`config.mk`:
```
export PLATFORM = ihp-sg13g2
export DESIGN_NAME = mux4_way16_reg
export DESIGN_NICKNAME = d
export VERILOG_FILES = /design/src/rtl/mux_pkg.sv /design/src/rtl/mux2way16.sv /design/src/rtl/mux4_way16_reg.sv
export SDC_FILE = /design/constraint.sdc
export NUM_CORES = 1
export LEC_CHECK = 0
export BUFFER_PORTS_ARGS = -buffer_cell sg13g2_buf_4
export CORE_MARGIN = 22
export CORE_UTILIZATION = 47
export CTS_CLUSTER_DIAMETER = 50
export DETAILED_ROUTE_END_ITERATION = 7
export GPL_TIMING_DRIVEN = 0
export PLACE_DENSITY = 0.94
export SLEW_MARGIN = 5
export SYNTH_ARGS = -nofsm -noshare
export SYNTH_HDL_FRONTEND = slang
export SYNTH_HIERARCHICAL = 1
export SYNTH_SLANG_ARGS = --single-unit
```
`constraint.sdc`:
```
create_clock -name clk -period 1 [get_ports clk]
set_input_delay 0.1 -clock clk [delete_from_list [all_inputs] [get_ports clk]]
set_output_delay 0.1 -clock clk [all_outputs]
set_load 0.005 [all_outputs]
```
`src/rtl/mux_pkg.sv`:
```
// Shared definitions for the 16-bit word selectors: default width and select codes.
package mux_pkg;

  localparam int WIDTH = 16;

  typedef logic [1:0] sel_t;

  localparam sel_t SEL_A = 2'b00;
  localparam sel_t SEL_B = 2'b01;
  localparam sel_t SEL_C = 2'b10;
  localparam sel_t SEL_D = 2'b11;

endpackage

```
`src/rtl/mux2way16.sv`:
```
// Combinational 2:1 word mux; sel=0 picks a, sel=1 picks b.
module mux2way16
  import mux_pkg::*;
#(
  parameter int WIDTH = mux_pkg::WIDTH
) (
  input  logic [WIDTH-1:0] a,
  input  logic [WIDTH-1:0] b,
  input  logic             sel,
  output logic [WIDTH-1:0] out
);

  // AND-OR form so an unknown select propagates instead of quietly choosing a side.
  assign out = ({WIDTH{sel}} & b) | ({WIDTH{~sel}} & a);

endmodule

```
`src/rtl/mux4_way16_reg.sv`:
```
// Four-way word selector built as a two-level mux tree with a registered output.
module mux4_way16_reg
  import mux_pkg::*;
#(
  parameter int WIDTH = mux_pkg::WIDTH
) (
  input  logic             clk,
  input  logic             rst_n,
  input  logic [WIDTH-1:0] a,
  input  logic [WIDTH-1:0] b,
  input  logic [WIDTH-1:0] c,
  input  logic [WIDTH-1:0] d,
  input  sel_t             sel,
  output logic [WIDTH-1:0] out
);

  logic [WIDTH-1:0] ab_sel;
  logic [WIDTH-1:0] cd_sel;
  logic [WIDTH-1:0] out_d;
  logic [WIDTH-1:0] out_q;

  // sel[0] resolves each pair, sel[1] picks between the pairs.
  mux2way16 #(.WIDTH(WIDTH)) u_mux_ab (
    .a   (a),
    .b   (b),
    .sel (sel[0]),
    .out (ab_sel)
  );

  mux2way16 #(.WIDTH(WIDTH)) u_mux_cd (
    .a   (c),
    .b   (d),
    .sel (sel[0]),
    .out (cd_sel)
  );

  mux2way16 #(.WIDTH(WIDTH)) u_mux_final (
    .a   (ab_sel),
    .b   (cd_sel),
    .sel (sel[1]),
    .out (out_d)
  );

  always_ff @(posedge clk or negedge rst_n) begin
    if (!rst_n) begin
      out_q <= '0;
    end else begin
      out_q <= out_d;
    end
  end

  assign out = out_q;

endmodule

```
`ihp-sg13g2_excerpts/config.mk`:
```
# Some lines of ihp-sg13g2/config.mk
# A value set with ?= is a default, which the design's own settings replace.
export DONT_USE_CELLS += \
sg13g2_lgcp_1 \
sg13g2_sighold \
sg13g2_slgcp_1 \
sg13g2_dfrbp_2
export IO_PLACER_V ?= Metal2
export IO_PLACER_H ?= Metal3
export CORE_MARGIN ?= 17.5
export PLACE_DENSITY ?= 0.65
export MIN_ROUTING_LAYER    ?= Metal2
export MAX_ROUTING_LAYER    ?= Metal5
```
`ihp-sg13g2_excerpts/tech.lef`:
```
# Some lines of ihp-sg13g2/lef/sg13g2_tech.lef
LAYER Metal1
  TYPE ROUTING ;
  DIRECTION HORIZONTAL ;
  PITCH 0.42 ;
  WIDTH 0.16 ;
END Metal1
LAYER Metal2
  TYPE ROUTING ;
  DIRECTION VERTICAL ;
  PITCH 0.48 ;
  WIDTH 0.20 ;
END Metal2
LAYER Metal3
  TYPE ROUTING ;
  DIRECTION HORIZONTAL ;
  PITCH 0.42 ;
  WIDTH 0.20 ;
END Metal3
LAYER Metal4
  TYPE ROUTING ;
  DIRECTION VERTICAL ;
  PITCH 0.48 ;
  WIDTH 0.20 ;
END Metal4
LAYER Metal5
  TYPE ROUTING ;
  DIRECTION HORIZONTAL ;
  PITCH 0.42 ;
  WIDTH 0.20 ;
END Metal5
# Some lines of ihp-sg13g2/lef/sg13g2_stdcell.lef
SITE CoreSite
  CLASS CORE ;
  SIZE 0.48 BY 3.78 ;
END CoreSite
```
`ihp-sg13g2_excerpts/setRC.tcl`:
```
# Some lines of ihp-sg13g2/setRC.tcl
# Resistance in kohm and capacitance in pF, per um of wire. Final timing uses extracted values instead.
set_layer_rc -layer Metal2 -resistance 2.53519E-03 -capacitance 1.69121E-04
set_layer_rc -layer Metal3 -resistance 1.54329E-03 -capacitance 1.82832E-04
set_layer_rc -layer Metal4 -resistance 6.31424E-04 -capacitance 1.66454E-04
set_layer_rc -layer Metal5 -resistance 6.84051E-04 -capacitance 8.57431E-05
set_wire_rc -signal -resistance 2.07259E-03 -capacitance 1.73072E-04
set_wire_rc -clock -resistance 2.48603E-03 -capacitance 1.44812E-04
```
`ihp-sg13g2_excerpts/cells.lib`:
```
/* Excerpt of the cell library that the flow read, with its values unchanged. Cells: for some kinds
   of gate, the type with the most instances after synthesis (run 1). Some cells of the worst setup
   path after synthesis (run 1) are included. Some of that path's arcs have their delay table, with
   only the index points near the path's slews and loads. Of an arc's conditions, only those that
   set its delay on the path are kept. Further tables are examples, with their first few index
   points only. Other cells, attributes and tables are omitted. */
/* ihp-sg13g2/lib/sg13g2_stdcell_typ_1p20V_25C.lib */
library (sg13g2_stdcell_typ_1p20V_25C) {
  delay_model : table_lookup;
  capacitive_load_unit (1,pf);
  leakage_power_unit : "1pW";
  time_unit : "1ns";
  voltage_unit : "1V";
  nom_temperature : 25;
  nom_voltage : 1.2;
  operating_conditions (sg13g2_stdcell_typ_1p20V_25C) {
    process : 1;
    temperature : 25;
    voltage : 1.2;
  }
  power_lut_template (POWER_7x7ds1) {
    variable_1 : input_transition_time;
    variable_2 : total_output_net_capacitance;
  }
  lu_table_template (TIMING_DELAY_7x7ds1) {
    variable_1 : input_net_transition;
    variable_2 : total_output_net_capacitance;
  }
  power_lut_template (passive_POWER_7x1ds1) {
    variable_1 : input_transition_time;
  }
  cell (sg13g2_buf_16) {
    area : 45.36;
    cell_leakage_power : 1385.39;
    pin (X) {
      direction : "output";
      function : "A";
      max_capacitance : 4.8;
      timing () {
        related_pin : "A";
        timing_sense : positive_unate;
        timing_type : combinational;
        cell_rise (TIMING_DELAY_7x7ds1) {
          index_1 ("0.0186, 0.0966");
          index_2 ("0.001, 0.3744");
          values ( \
            "0.0559696, 0.129942", \
            "0.09361, 0.168776" \
          );
        }
      }
    }
    pin (A) {
      direction : "input";
      capacitance : 0.0170499;
    }
  }
  cell (sg13g2_dfrbpq_1) {
    area : 48.9888;
    cell_leakage_power : 510.516;
    pin (Q) {
      direction : "output";
      function : "IQ";
      max_capacitance : 0.3;
    }
    pin (CLK) {
      direction : "input";
      capacitance : 0.00276968;
      internal_power () {
        rise_power (passive_POWER_7x1ds1) {
          index_1 ("0.0186, 0.0966");
          values ( \
            "0.0110468, 0.0106605" \
          );
        }
      }
    }
    pin (D) {
      direction : "input";
      capacitance : 0.00141962;
    }
    pin (RESET_B) {
      direction : "input";
      capacitance : 0.00508666;
    }
    ff (IQ,IQN) {
      clear : "RESET_B'";
      clocked_on : "CLK";
      next_state : "D";
    }
  }
  cell (sg13g2_mux2_1) {
    area : 18.144;
    cell_leakage_power : 246.339;
    pin (X) {
      direction : "output";
      function : "(!S*A0)+(S*A1)";
      max_capacitance : 0.3;
      timing () {
        related_pin : "A1";
        timing_sense : positive_unate;
        timing_type : combinational;
        cell_fall (TIMING_DELAY_7x7ds1) {
          index_1 ("0.0186, 0.0966");
          index_2 ("0.001, 0.0234, 0.039");
          values ( \
            "0.0969935, 0.171768, 0.209285", \
            "0.128675, 0.204437, 0.242149" \
          );
        }
      }
      timing () {
        related_pin : "S";
        timing_sense : negative_unate;
        timing_type : combinational;
        when : "(A0 * !A1)";
        cell_fall (TIMING_DELAY_7x7ds1) {
          index_1 ("0.0186, 0.0966, 0.174");
          index_2 ("0.001, 0.0234");
          values ( \
            "0.138607, 0.204684", \
            "0.171992, 0.237997", \
            "0.193266, 0.259153" \
          );
        }
      }
      internal_power () {
        related_pin : "S";
        rise_power (POWER_7x7ds1) {
          index_1 ("0.0186, 0.0966, 0.174");
          index_2 ("0.001, 0.0234");
          values ( \
            "0.00907677, 0.00945737", \
            "0.00898543, 0.00934673", \
            "0.00895423, 0.00924473" \
          );
        }
      }
    }
    pin (A0) {
      direction : "input";
      capacitance : 0.00278055;
    }
    pin (A1) {
      direction : "input";
      capacitance : 0.00288461;
    }
    pin (S) {
      direction : "input";
      capacitance : 0.00505031;
    }
  }
}
```
# ---- Word level (Yosys, flattened, before mapping)
# Index checks and enable logic that the tools add are counted.
dict set report word_totals {
  regBits 16
  inputBits 68
  out_inout_bits 16
}
dict set report classes {
  n_bitwise 11
}
# operator count
set ops {}
lappend ops {{$and A16 B16 Y16} 6}
lappend ops {{$or A16 B16 Y16} 3}
lappend ops {{$not A1 Y1} 2}

# ---- Depth between registers and ports, before layout
# Gate-level depths: netlist (run 1).
dict set report depth {
  ltp_word 5
  mapped_depth 4
  ltp_nobuf 2
}

# ---- Modules after synthesis
# Netlist (run 1), hierarchy kept.
# module instances cells_per_inst area_per_inst_um2
set by_module_without_submodules {}
lappend by_module_without_submodules {mux2way16 3 18 391.9}
lappend by_module_without_submodules {mux4_way16_reg 1 16 783.8}

# ---- Least setup slack after synthesis (run 1)
# No wires, ideal clock.
dict set report synth_path {
  path_kind {input-to-reg}
  startpoint {in sel[0]}
  endpoint {reg out_q[10], in the netlist out[10]}
  setup_time_ns 0.122
  arrival_time_ns 0.478
  required_ns 0.878
  slack_ns 0.401
  path_stages 4
  cell_sequence {buf_16 buf_16 mux2_1 mux2_1}
}
dict set report synth_via {
  elab_chain_len 5
  elab_cells_between_ends 10
  classes_between {bitwise (10)}
}
# element line
set synth_lines {}
lappend synth_lines {{from (decl)} mux4_way16_reg.sv:13} ;# input sel_t sel,
lappend synth_lines {{$not A1 Y1} mux2way16.sv:14} ;# assign out = ({WIDTH{sel}} & b) | ({WIDTH{~sel}} & a);
lappend synth_lines {{$and A16 B16 Y16} mux2way16.sv:14}
lappend synth_lines {{$or A16 B16 Y16 (*)} mux2way16.sv:14}
lappend synth_lines {{net cd_sel[10]} mux4_way16_reg.sv:18} ;# logic [WIDTH-1:0] cd_sel;
lappend synth_lines {{$and A16 B16 Y16 (*)} mux2way16.sv:14}
lappend synth_lines {{$or A16 B16 Y16 (*)} mux2way16.sv:14}
lappend synth_lines {{net out_d[10]} mux4_way16_reg.sv:19} ;# logic [WIDTH-1:0] out_d;
lappend synth_lines {{to (signal assigned)} mux4_way16_reg.sv:48} ;# out_q <= out_d;
lappend synth_lines {{to (decl)} mux4_way16_reg.sv:20} ;# logic [WIDTH-1:0] out_q;
# Mark *: on every way through the listed nets, which the timed path passes. The rest lies on a longest branch.

# ---- Worst setup path in the final report (run 1)
dict set report layout_path {
  startpoint {in sel[0]}
  endpoint {reg out_q[9], in the netlist out[9]}
}
dict set report layout_via {
  elab_chain_len 5
  elab_cells_between_ends 10
  classes_between {bitwise (10)}
}
# element line
set layout_lines {}
lappend layout_lines {{$not A1 Y1} mux2way16.sv:14}
lappend layout_lines {{$and A16 B16 Y16} mux2way16.sv:14}
lappend layout_lines {{$or A16 B16 Y16 (*)} mux2way16.sv:14}
lappend layout_lines {{net ab_sel[9]} mux4_way16_reg.sv:17} ;# logic [WIDTH-1:0] ab_sel;
lappend layout_lines {{$and A16 B16 Y16 (*)} mux2way16.sv:14}
lappend layout_lines {{$or A16 B16 Y16 (*)} mux2way16.sv:14}
lappend layout_lines {{net out_d[9]} mux4_way16_reg.sv:19}
# Marks and branches as above.

# ---- The excerpt's cells in the synthesized netlist (run 1)
# cell_type count total_area_um2
set synth_cell_usage {}
lappend synth_cell_usage {mux2_1 30 544.3}
lappend synth_cell_usage {dfrbpq_1 16 783.8}
lappend synth_cell_usage {buf_16 6 272.2}
lappend synth_cell_usage {{other types (1)} 18 359.3}
lappend synth_cell_usage {{all cells} 70 1959.6}

# ---- Cell delays on the worst setup path before layout (run 1)
# No wires, ideal clock.
dict set report synth_launch {
  path_kind {input-to-reg}
  input_arrival_ns 0.1000
}
# cell_type arc edges input_slew_ns fanout output_load_pF cell_delay_ns
set synth_path_arcs {}
lappend synth_path_arcs {buf_16 A->X rise->rise 0.0000 7 0.0479 0.0562}
lappend synth_path_arcs {buf_16 A->X rise->rise 0.0250 10 0.0510 0.0690}
lappend synth_path_arcs {mux2_1 S->X rise->fall 0.0269 1 0.0028 0.1476}
lappend synth_path_arcs {mux2_1 A1->X fall->fall 0.0343 1 0.0014 0.1048}
dict set report synth_capture {
  arrival_time_ns 0.4776
  required_ns 0.8782
  slack_ns 0.4006
}

==> impl_metrics.prom, run 1 <==
# TYPE chip_impl_metric gauge
chip_impl_info{name="cts_tree",value="built"} 1
chip_impl_metric{name="peakVddDrop",unit="mV"} 3.40
chip_impl_metric{name="fill_cells",unit=""} 141
chip_impl_metric{name="multi_input_area",unit="µm²"} 904
chip_impl_metric{name="detail-route-antenna-nets",unit=""} 0
chip_impl_metric{name="cts_setup_buffers",unit=""} 0
chip_impl_metric{name="largest_net_degree_at_the_start_of_global_routing",unit=""} 9
chip_impl_metric{name="area.sequential",unit="µm²"} 784
chip_impl_info{name="timing.critical_path.from",value="sel[0]"} 1
chip_impl_metric{name="yosys_warnings",unit=""} 6
chip_impl_metric{name="layout_worst_path_cycle_share",unit="%"} 74.2
chip_impl_metric{name="die_height",unit="µm"} 109
chip_impl_metric{name="drt_first_pass_iters",unit=""} 4
chip_impl_metric{name="top_level_ports",unit=""} 84
chip_impl_metric{name="n_tap_cell",unit=""} 0
chip_impl_info{name="critical_path.slowest_cell",value="buf_1"} 1
chip_impl_metric{name="synth.net_count",unit=""} 138
chip_impl_metric{name="grt-ovfl-total",unit=""} 0
chip_impl_metric{name="antenna_violations_before_repair",unit=""} 0
chip_impl_info{name="hp-class",value="primary input to asynchronous set/reset pin"} 1
chip_impl_info{name="critical_path.top_delay_family",value="buffers and inverters"} 1
chip_impl_metric{name="remaining_drc_errors",unit=""} 0
chip_impl_metric{name="finish.net_count",unit=""} 231
chip_impl_metric{name="die-area",unit="µm²"} 11800
chip_impl_metric{name="drt-wirelength-per-cell",unit="µm"} 36.4
chip_impl_metric{name="drive_above_1_share",unit="%"} 68.3
chip_impl_metric{name="antennaDiodeCount",unit=""} 0
chip_impl_metric{name="num_vias",unit=""} 866
chip_impl_metric{name="first_pass_grt_wire_length",unit="µm"} 8530
chip_impl_metric{name="dr.first_iter.drc_count",unit=""} 49
chip_impl_metric{name="global_placer_s_final_weighted_congestion",unit=""} 0.584
chip_impl_metric{name="timing.final.crit_period",unit="ns"} 0.742
chip_impl_metric{name="design_power_total",unit="mW"} 1.60
chip_impl_metric{name="clk_pin_slew",unit="ns"} 0.04
chip_impl_info{name="run_status",value="completed"} 1
chip_impl_metric{name="critical_path.n_buffers_inverters",unit=""} 3
chip_impl_metric{name="netlist_instances",unit=""} 70
chip_impl_info{name="synthDominantAreaCellType",value="dfrbpq_1"} 1
chip_impl_metric{name="final.setup.tns",unit="ns"} 0
chip_impl_info{name="layout_common_cells",value="buf_4 (81), mux2_1 (30), mux2_2 (18), dfrbpq_1 (16), buf_16 (6)"} 1
chip_impl_info{name="setup_repair_after_global_routing_missed_its_margin",value="no"} 1
chip_impl_metric{name="post_cts_resize_count",unit=""} 0
chip_impl_info{name="worstSetupPathType",value="primary input to flop"} 1
chip_impl_metric{name="groute.usage.overall",unit="%"} 7.14
chip_impl_metric{name="timing.max_slew.rel_slack",unit="%"} 89.1
chip_impl_info{name="most_common_cell_after_layout_fill_and_taps_aside",value="buf_4"} 1
chip_impl_metric{name="timing.fmax",unit="MHz"} 1350
chip_impl_metric{name="critical_path_rt",unit="ns"} 1.07
chip_impl_metric{name="drv_fanout",unit=""} 0
chip_impl_metric{name="initial_utilization",unit="%"} 50.4
chip_impl_metric{name="rows",unit=""} 16
chip_impl_metric{name="postCtsHoldBufs",unit=""} 0
chip_impl_metric{name="vias_per_cell",unit=""} 5.38
chip_impl_metric{name="cellLeakagePower",unit="nW"} 82.4
chip_impl_metric{name="syn_avg_cell_area",unit="µm²"} 28.0
chip_impl_metric{name="synth_seq_cells",unit=""} 16
chip_impl_metric{name="finalMaxSlewViolations",unit=""} 0
chip_impl_metric{name="critical_path.max_stage_delay",unit="ns"} 0.23
chip_impl_metric{name="clock_sink_count",unit=""} 16
chip_impl_metric{name="htreeDepth",unit=""} 2
chip_impl_metric{name="tightest_pin_transition",unit="ns"} 0.273
chip_impl_metric{name="post_synth_instance_area",unit="µm²"} 1960
chip_impl_metric{name="dp_hpwl",unit="µm"} 5190
chip_impl_info{name="end_kind",value="flop"} 1
chip_impl_metric{name="placement.io_buffers",unit=""} 81
chip_impl_metric{name="final-setup-viol-count",unit=""} 0
chip_impl_info{name="ys_top_cells_by_area",value="dfrbpq_1 (40%), mux2_1 (28%), mux2_2 (18%)"} 1
chip_impl_metric{name="synthToLayoutAreaGrowth",unit="%"} 64.2
chip_impl_info{name="cts.root.buffer_cell",value="buf_2"} 1
chip_impl_metric{name="crit_fanout",unit=""} 8
chip_impl_metric{name="drt-total-wl",unit="µm"} 5860
chip_impl_metric{name="largest_register_ff_count",unit=""} 16
chip_impl_metric{name="via_count_of_the_first_global_routing_pass",unit=""} 937
chip_impl_metric{name="hold_violations",unit=""} 0
chip_impl_metric{name="synth_cell_types",unit=""} 4
chip_impl_metric{name="power_density",unit="nW/µm²"} 499
chip_impl_info{name="cp-start-kind",value="primary input"} 1
chip_impl_metric{name="cts_made_buffers",unit=""} 5
chip_impl_metric{name="clock_path_buffers",unit=""} 2
chip_impl_metric{name="netlist.area_leader.share",unit="%"} 40.0
chip_impl_metric{name="design.core.area",unit="µm²"} 3890
chip_impl_metric{name="drv_cap",unit=""} 0
chip_impl_metric{name="die_width",unit="µm"} 109
chip_impl_metric{name="critPathArrivalTime",unit="ns"} 0.81
chip_impl_metric{name="synth_seq_area_share",unit="%"} 40.0
chip_impl_info{name="crit_chain",value="buf_16, buf_16, buf_1, mux2_1, mux2_1"} 1
[power breakdown]
| part | internal [mW] | total [mW] | switching (mW) |
|---|---|---|---|
| registers | 0.919 | 0.930 | 0.0115 |
| clock network | 0.0985 | 0.230 | 0.132 |
| logic | 0.334 | 0.444 | 0.111 |
[per-stage QoR]
stage	worst slack [ns]	std cells	util, %	hold slack (ns)	cell area [µm²]
6_report	0.258	161	82.7	0.0947	3220
5_1_grt	0.245	161	82.7	0.0644	3220
4_1_cts	0.260	161	82.7	0.0878	3220
3_5_place_dp	0.0584	156	81.5	0.282	3170
3_3_place_gp	0.367	151	80.6	0.322	3140
2_1_floorplan	0.401	70	-	0.197	1960
[cell usage after synthesis (all sizes together)]
cell type,instances
buf,6
mux2,48
dfrbpq,16
[logic make-up after synthesis]
logic type and synth area share [%]:
flops 40.0, mux 46.1, buf+inv 13.9
[area by class of cell]
| type | count | area share [%] |
|---|---|---|
| multi-input combinational | 48 | 28.1 |
| timing repair buffer | 86 | 37.7 |
| clock buffer | 5 | 1.41 |
| buffer | 6 | 8.46 |
| sequential | 16 | 24.4 |
[per-layer routing]
layer,routed length (µm),global-route usage [%],vias up
Metal1,-,-,451
Metal2,3820,22.1,401
Metal3,1980,8.30,14
Metal4,57,0.0804,0
Metal5,0,0,-
[path summary, 6_finish.rpt]
check | end | cells after the start
max | out[9] | 5
min | out[9] | 1
max in group asynchronous | out[7] | 3
min in group clk | out[13] | 2
Note: power is estimated with default switching activity, not from simulation.
==> inputs of run 2 (changes only) <==
ABC_AREA = 1   (was unset)
PLACE_DENSITY = 0.88   (was 0.94)
clock period = 0.8 ns   (was 1 ns; I/O delays follow)
==> run 2 against run 1 <==
  * Synthesized cell count increased by 150%
  * Via count rose by 43%
  * First-iteration DRC count up 35%
  * Count of clock-buffer cells in the layout is the same
  * Design area grew 18%
  * Setup slack worse by 0.10 ns
  * Synthesized area grew 27%
  * Non-clock buffer count rose by 6
  * Sequential share of layout area shrank 3.7 points
  * Largest cell class unchanged
  * Largest power group unchanged
  * Highest routed layer unchanged
==> impl_metrics.prom, run 2 <==
# TYPE chip_impl_metric gauge
chip_impl_metric{name="timing.fmax",unit="MHz"} 1550
chip_impl_metric{name="global_placer_s_final_weighted_congestion",unit=""} 0.533
chip_impl_metric{name="cts_setup_buffers",unit=""} 0
chip_impl_info{name="cts_tree",value="built"} 1
chip_impl_metric{name="remaining_drc_errors",unit=""} 0
chip_impl_metric{name="synth_seq_area_share",unit="%"} 31.4
chip_impl_metric{name="number_of_non_filler_instances_in_the_completed_layout",unit=""} 266
chip_impl_metric{name="die-area",unit="µm²"} 13600
chip_impl_metric{name="rows",unit=""} 19
chip_impl_info{name="hp-class",value="primary input to asynchronous set/reset pin"} 1
chip_impl_metric{name="critical_path_rt",unit="ns"} 0.86
chip_impl_metric{name="final-setup-viol-count",unit=""} 0
chip_impl_metric{name="post_cts_resize_count",unit=""} 0
chip_impl_metric{name="drt-total-wl",unit="µm"} 5980
chip_impl_info{name="synthDominantAreaCellType",value="dfrbpq_1"} 1
chip_impl_metric{name="timing.max_slew.rel_slack",unit="%"} 90.6
chip_impl_metric{name="num_vias",unit=""} 1238
chip_impl_metric{name="layout_worst_path_cycle_share",unit="%"} 80.7
chip_impl_metric{name="drv_fanout",unit=""} 0
chip_impl_info{name="worstSetupPathType",value="primary input to flop"} 1
chip_impl_metric{name="drv_cap",unit=""} 0
chip_impl_metric{name="dp_hpwl",unit="µm"} 5390
chip_impl_metric{name="dp_slack",unit="ns"} -0.0385
chip_impl_metric{name="grt-ovfl-total",unit=""} 0
chip_impl_metric{name="synthToLayoutAreaGrowth",unit="%"} 52.4
chip_impl_metric{name="yosys_warnings",unit=""} 6
chip_impl_metric{name="largest_net_degree_at_the_start_of_global_routing",unit=""} 9
chip_impl_metric{name="cts_made_buffers",unit=""} 5
chip_impl_metric{name="netlist.area_leader.share",unit="%"} 31.4
chip_impl_metric{name="largest_register_ff_count",unit=""} 16
chip_impl_metric{name="postCtsHoldBufs",unit=""} 0
chip_impl_metric{name="n_tap_cell",unit=""} 0
chip_impl_info{name="layout_common_cells",value="buf_4 (86), nand2_1 (84), nand2_2 (60), dfrbpq_1 (16), buf_1 (8)"} 1
chip_impl_metric{name="layout_setup_ws",unit="ns"} 0.154
chip_impl_metric{name="netlist_instances",unit=""} 172
chip_impl_metric{name="timing.final.crit_period",unit="ns"} 0.646
chip_impl_metric{name="initial_utilization",unit="%"} 47.9
chip_impl_metric{name="design.core.area",unit="µm²"} 5210
chip_impl_info{name="synthMostInstantiatedCell",value="nand2_1"} 1
chip_impl_metric{name="first_pass_grt_wire_length",unit="µm"} 9180
chip_impl_info{name="setup_repair_after_global_routing_missed_its_margin",value="no"} 1
chip_impl_info{name="ys_top_cells_by_area",value="dfrbpq_1 (31%), nand2_2 (26%), nand2_1 (24%)"} 1
chip_impl_metric{name="synth_seq_cells",unit=""} 16
chip_impl_metric{name="antennaDiodeCount",unit=""} 0
chip_impl_metric{name="routed-wl-metal4",unit="µm"} 83
chip_impl_info{name="run_status",value="completed"} 1
chip_impl_metric{name="via_count_of_the_first_global_routing_pass",unit=""} 1331
chip_impl_metric{name="wl_metal2",unit="µm"} 3700
chip_impl_metric{name="detail-route-antenna-nets",unit=""} 0
chip_impl_info{name="cts.root.buffer_cell",value="buf_4"} 1
chip_impl_metric{name="finalMaxSlewViolations",unit=""} 0
chip_impl_metric{name="post-route-util",unit="%"} 73.0
chip_impl_metric{name="clk_pin_slew",unit="ns"} 0.03
chip_impl_info{name="end_kind",value="flop"} 1
chip_impl_metric{name="syn_avg_cell_area",unit="µm²"} 14.5
chip_impl_metric{name="power_density",unit="nW/µm²"} 567
chip_impl_metric{name="clock_sink_count",unit=""} 16
chip_impl_metric{name="cellLeakagePower",unit="nW"} 127
chip_impl_metric{name="antenna_violations_before_repair",unit=""} 0
chip_impl_info{name="cp-start-kind",value="primary input"} 1
chip_impl_metric{name="placement.io_buffers",unit=""} 81
chip_impl_metric{name="drive_above_1_share",unit="%"} 59.4
chip_impl_metric{name="groute.usage.overall",unit="%"} 6.39
chip_impl_metric{name="clock_path_buffers",unit=""} 2
chip_impl_metric{name="drt_first_pass_iters",unit=""} 4
chip_impl_metric{name="synth_cell_types",unit=""} 6
chip_impl_metric{name="wl_metal3",unit="µm"} 2200
chip_impl_metric{name="finish.net_count",unit=""} 336
chip_impl_metric{name="synth.net_count",unit=""} 240
chip_impl_metric{name="dr.first_iter.drc_count",unit=""} 66
chip_impl_metric{name="tightest_pin_transition",unit="ns"} 0.236
chip_impl_info{name="synth_flop_cell",value="dfrbpq_1"} 1
chip_impl_metric{name="htreeDepth",unit=""} 2
chip_impl_metric{name="fill_cells",unit=""} 268
chip_impl_metric{name="top_level_ports",unit=""} 84
chip_impl_metric{name="critPathArrivalTime",unit="ns"} 0.71
chip_impl_info{name="ys_top_cells_by_count",value="nand2_1 (84), nand2_2 (60), dfrbpq_1 (16)"} 1
chip_impl_metric{name="peakVddDrop",unit="mV"} 6.87
chip_impl_metric{name="post_synth_instance_area",unit="µm²"} 2490
chip_impl_metric{name="die_width",unit="µm"} 117
chip_impl_metric{name="crit_fanout",unit=""} 8
chip_impl_metric{name="vias_per_cell",unit=""} 4.65
chip_impl_info{name="most_common_cell_after_layout_fill_and_taps_aside",value="buf_4"} 1
chip_impl_metric{name="die_height",unit="µm"} 117
chip_impl_metric{name="post-place-cells",unit=""} 261
chip_impl_metric{name="hold_violations",unit=""} 0
chip_impl_metric{name="drt-wirelength-per-cell",unit="µm"} 22.5
[run 2: cell families (layout without fill, tap and decap cells)]
| kind of cell | count (synthesis) | in the layout | share of synthesized area [%] |
|---|---|---|---|
| DFF | 16 | 16 | 31.4 |
| and+or+nand+nor | 144 | 144 | 50.7 |
| buffers and inverters | 12 | 106 | 17.9 |
[run 2: area by class of cell]
class | count | area, µm² | share of cell area (%)
Multi-Input combinational cell | 144 | 1260 | 33.2
Timing Repair Buffer | 89 | 1230 | 32.5
Sequential cell | 16 | 784 | 20.6
Buffer | 9 | 343 | 9.03
Inverter | 3 | 103 | 2.72
Clock buffer | 5 | 72.6 | 1.91
[run 2: through the flow]
stage,hold slack [ns],TNS (ns),instance area [µm²],total power [mW]
2_1_floorplan,0.177,0,2490,1.45
3_3_place_gp,0.279,0,3670,1.76
3_5_place_dp,0.252,-0.168,3730,1.78
4_1_cts,0.0674,0,3800,2.17
5_1_grt,0.0566,0,3800,2.25
6_report,0.0710,0,3800,2.16
[run 2: metal layers]
| metal | vias up | GRT usage [%] | share of wire, % |
|---|---|---|---|
| Metal5 | - | 0 | 0 |
| Metal4 | 0 | 0 | 1.4 |
| Metal3 | 8 | 8.20 | 37 |
| Metal2 | 510 | 18.8 | 62 |
| Metal1 | 720 | - | - |
[run 2: final timing paths]
check | from | end | slack, ns | depth (start not counted)
max in group asynchronous | rst_n | out[8] | 0.22 | 3
worst max-delay path | sel[0] | out[12] | 0.15 | 8
worst min-delay path | rst_n | out[9] | 0.07 | 1
min in group clk | sel[1] | out[15] | 0.09 | 3
[run 2: critical path, stage by stage]
cell     delay, ns
buf_16        0.07
inv_16        0.03
buf_16        0.06
buf_1         0.20
nand2_2       0.09
nand2_2       0.04
nand2_1       0.08
nand2_2       0.05
[run 2: power breakdown]
group          internal, mW  total [mW]  switching [mW]
Combinational         0.376       0.594           0.218
Sequential             1.16        1.17          0.0134
Clock                 0.228       0.392           0.164
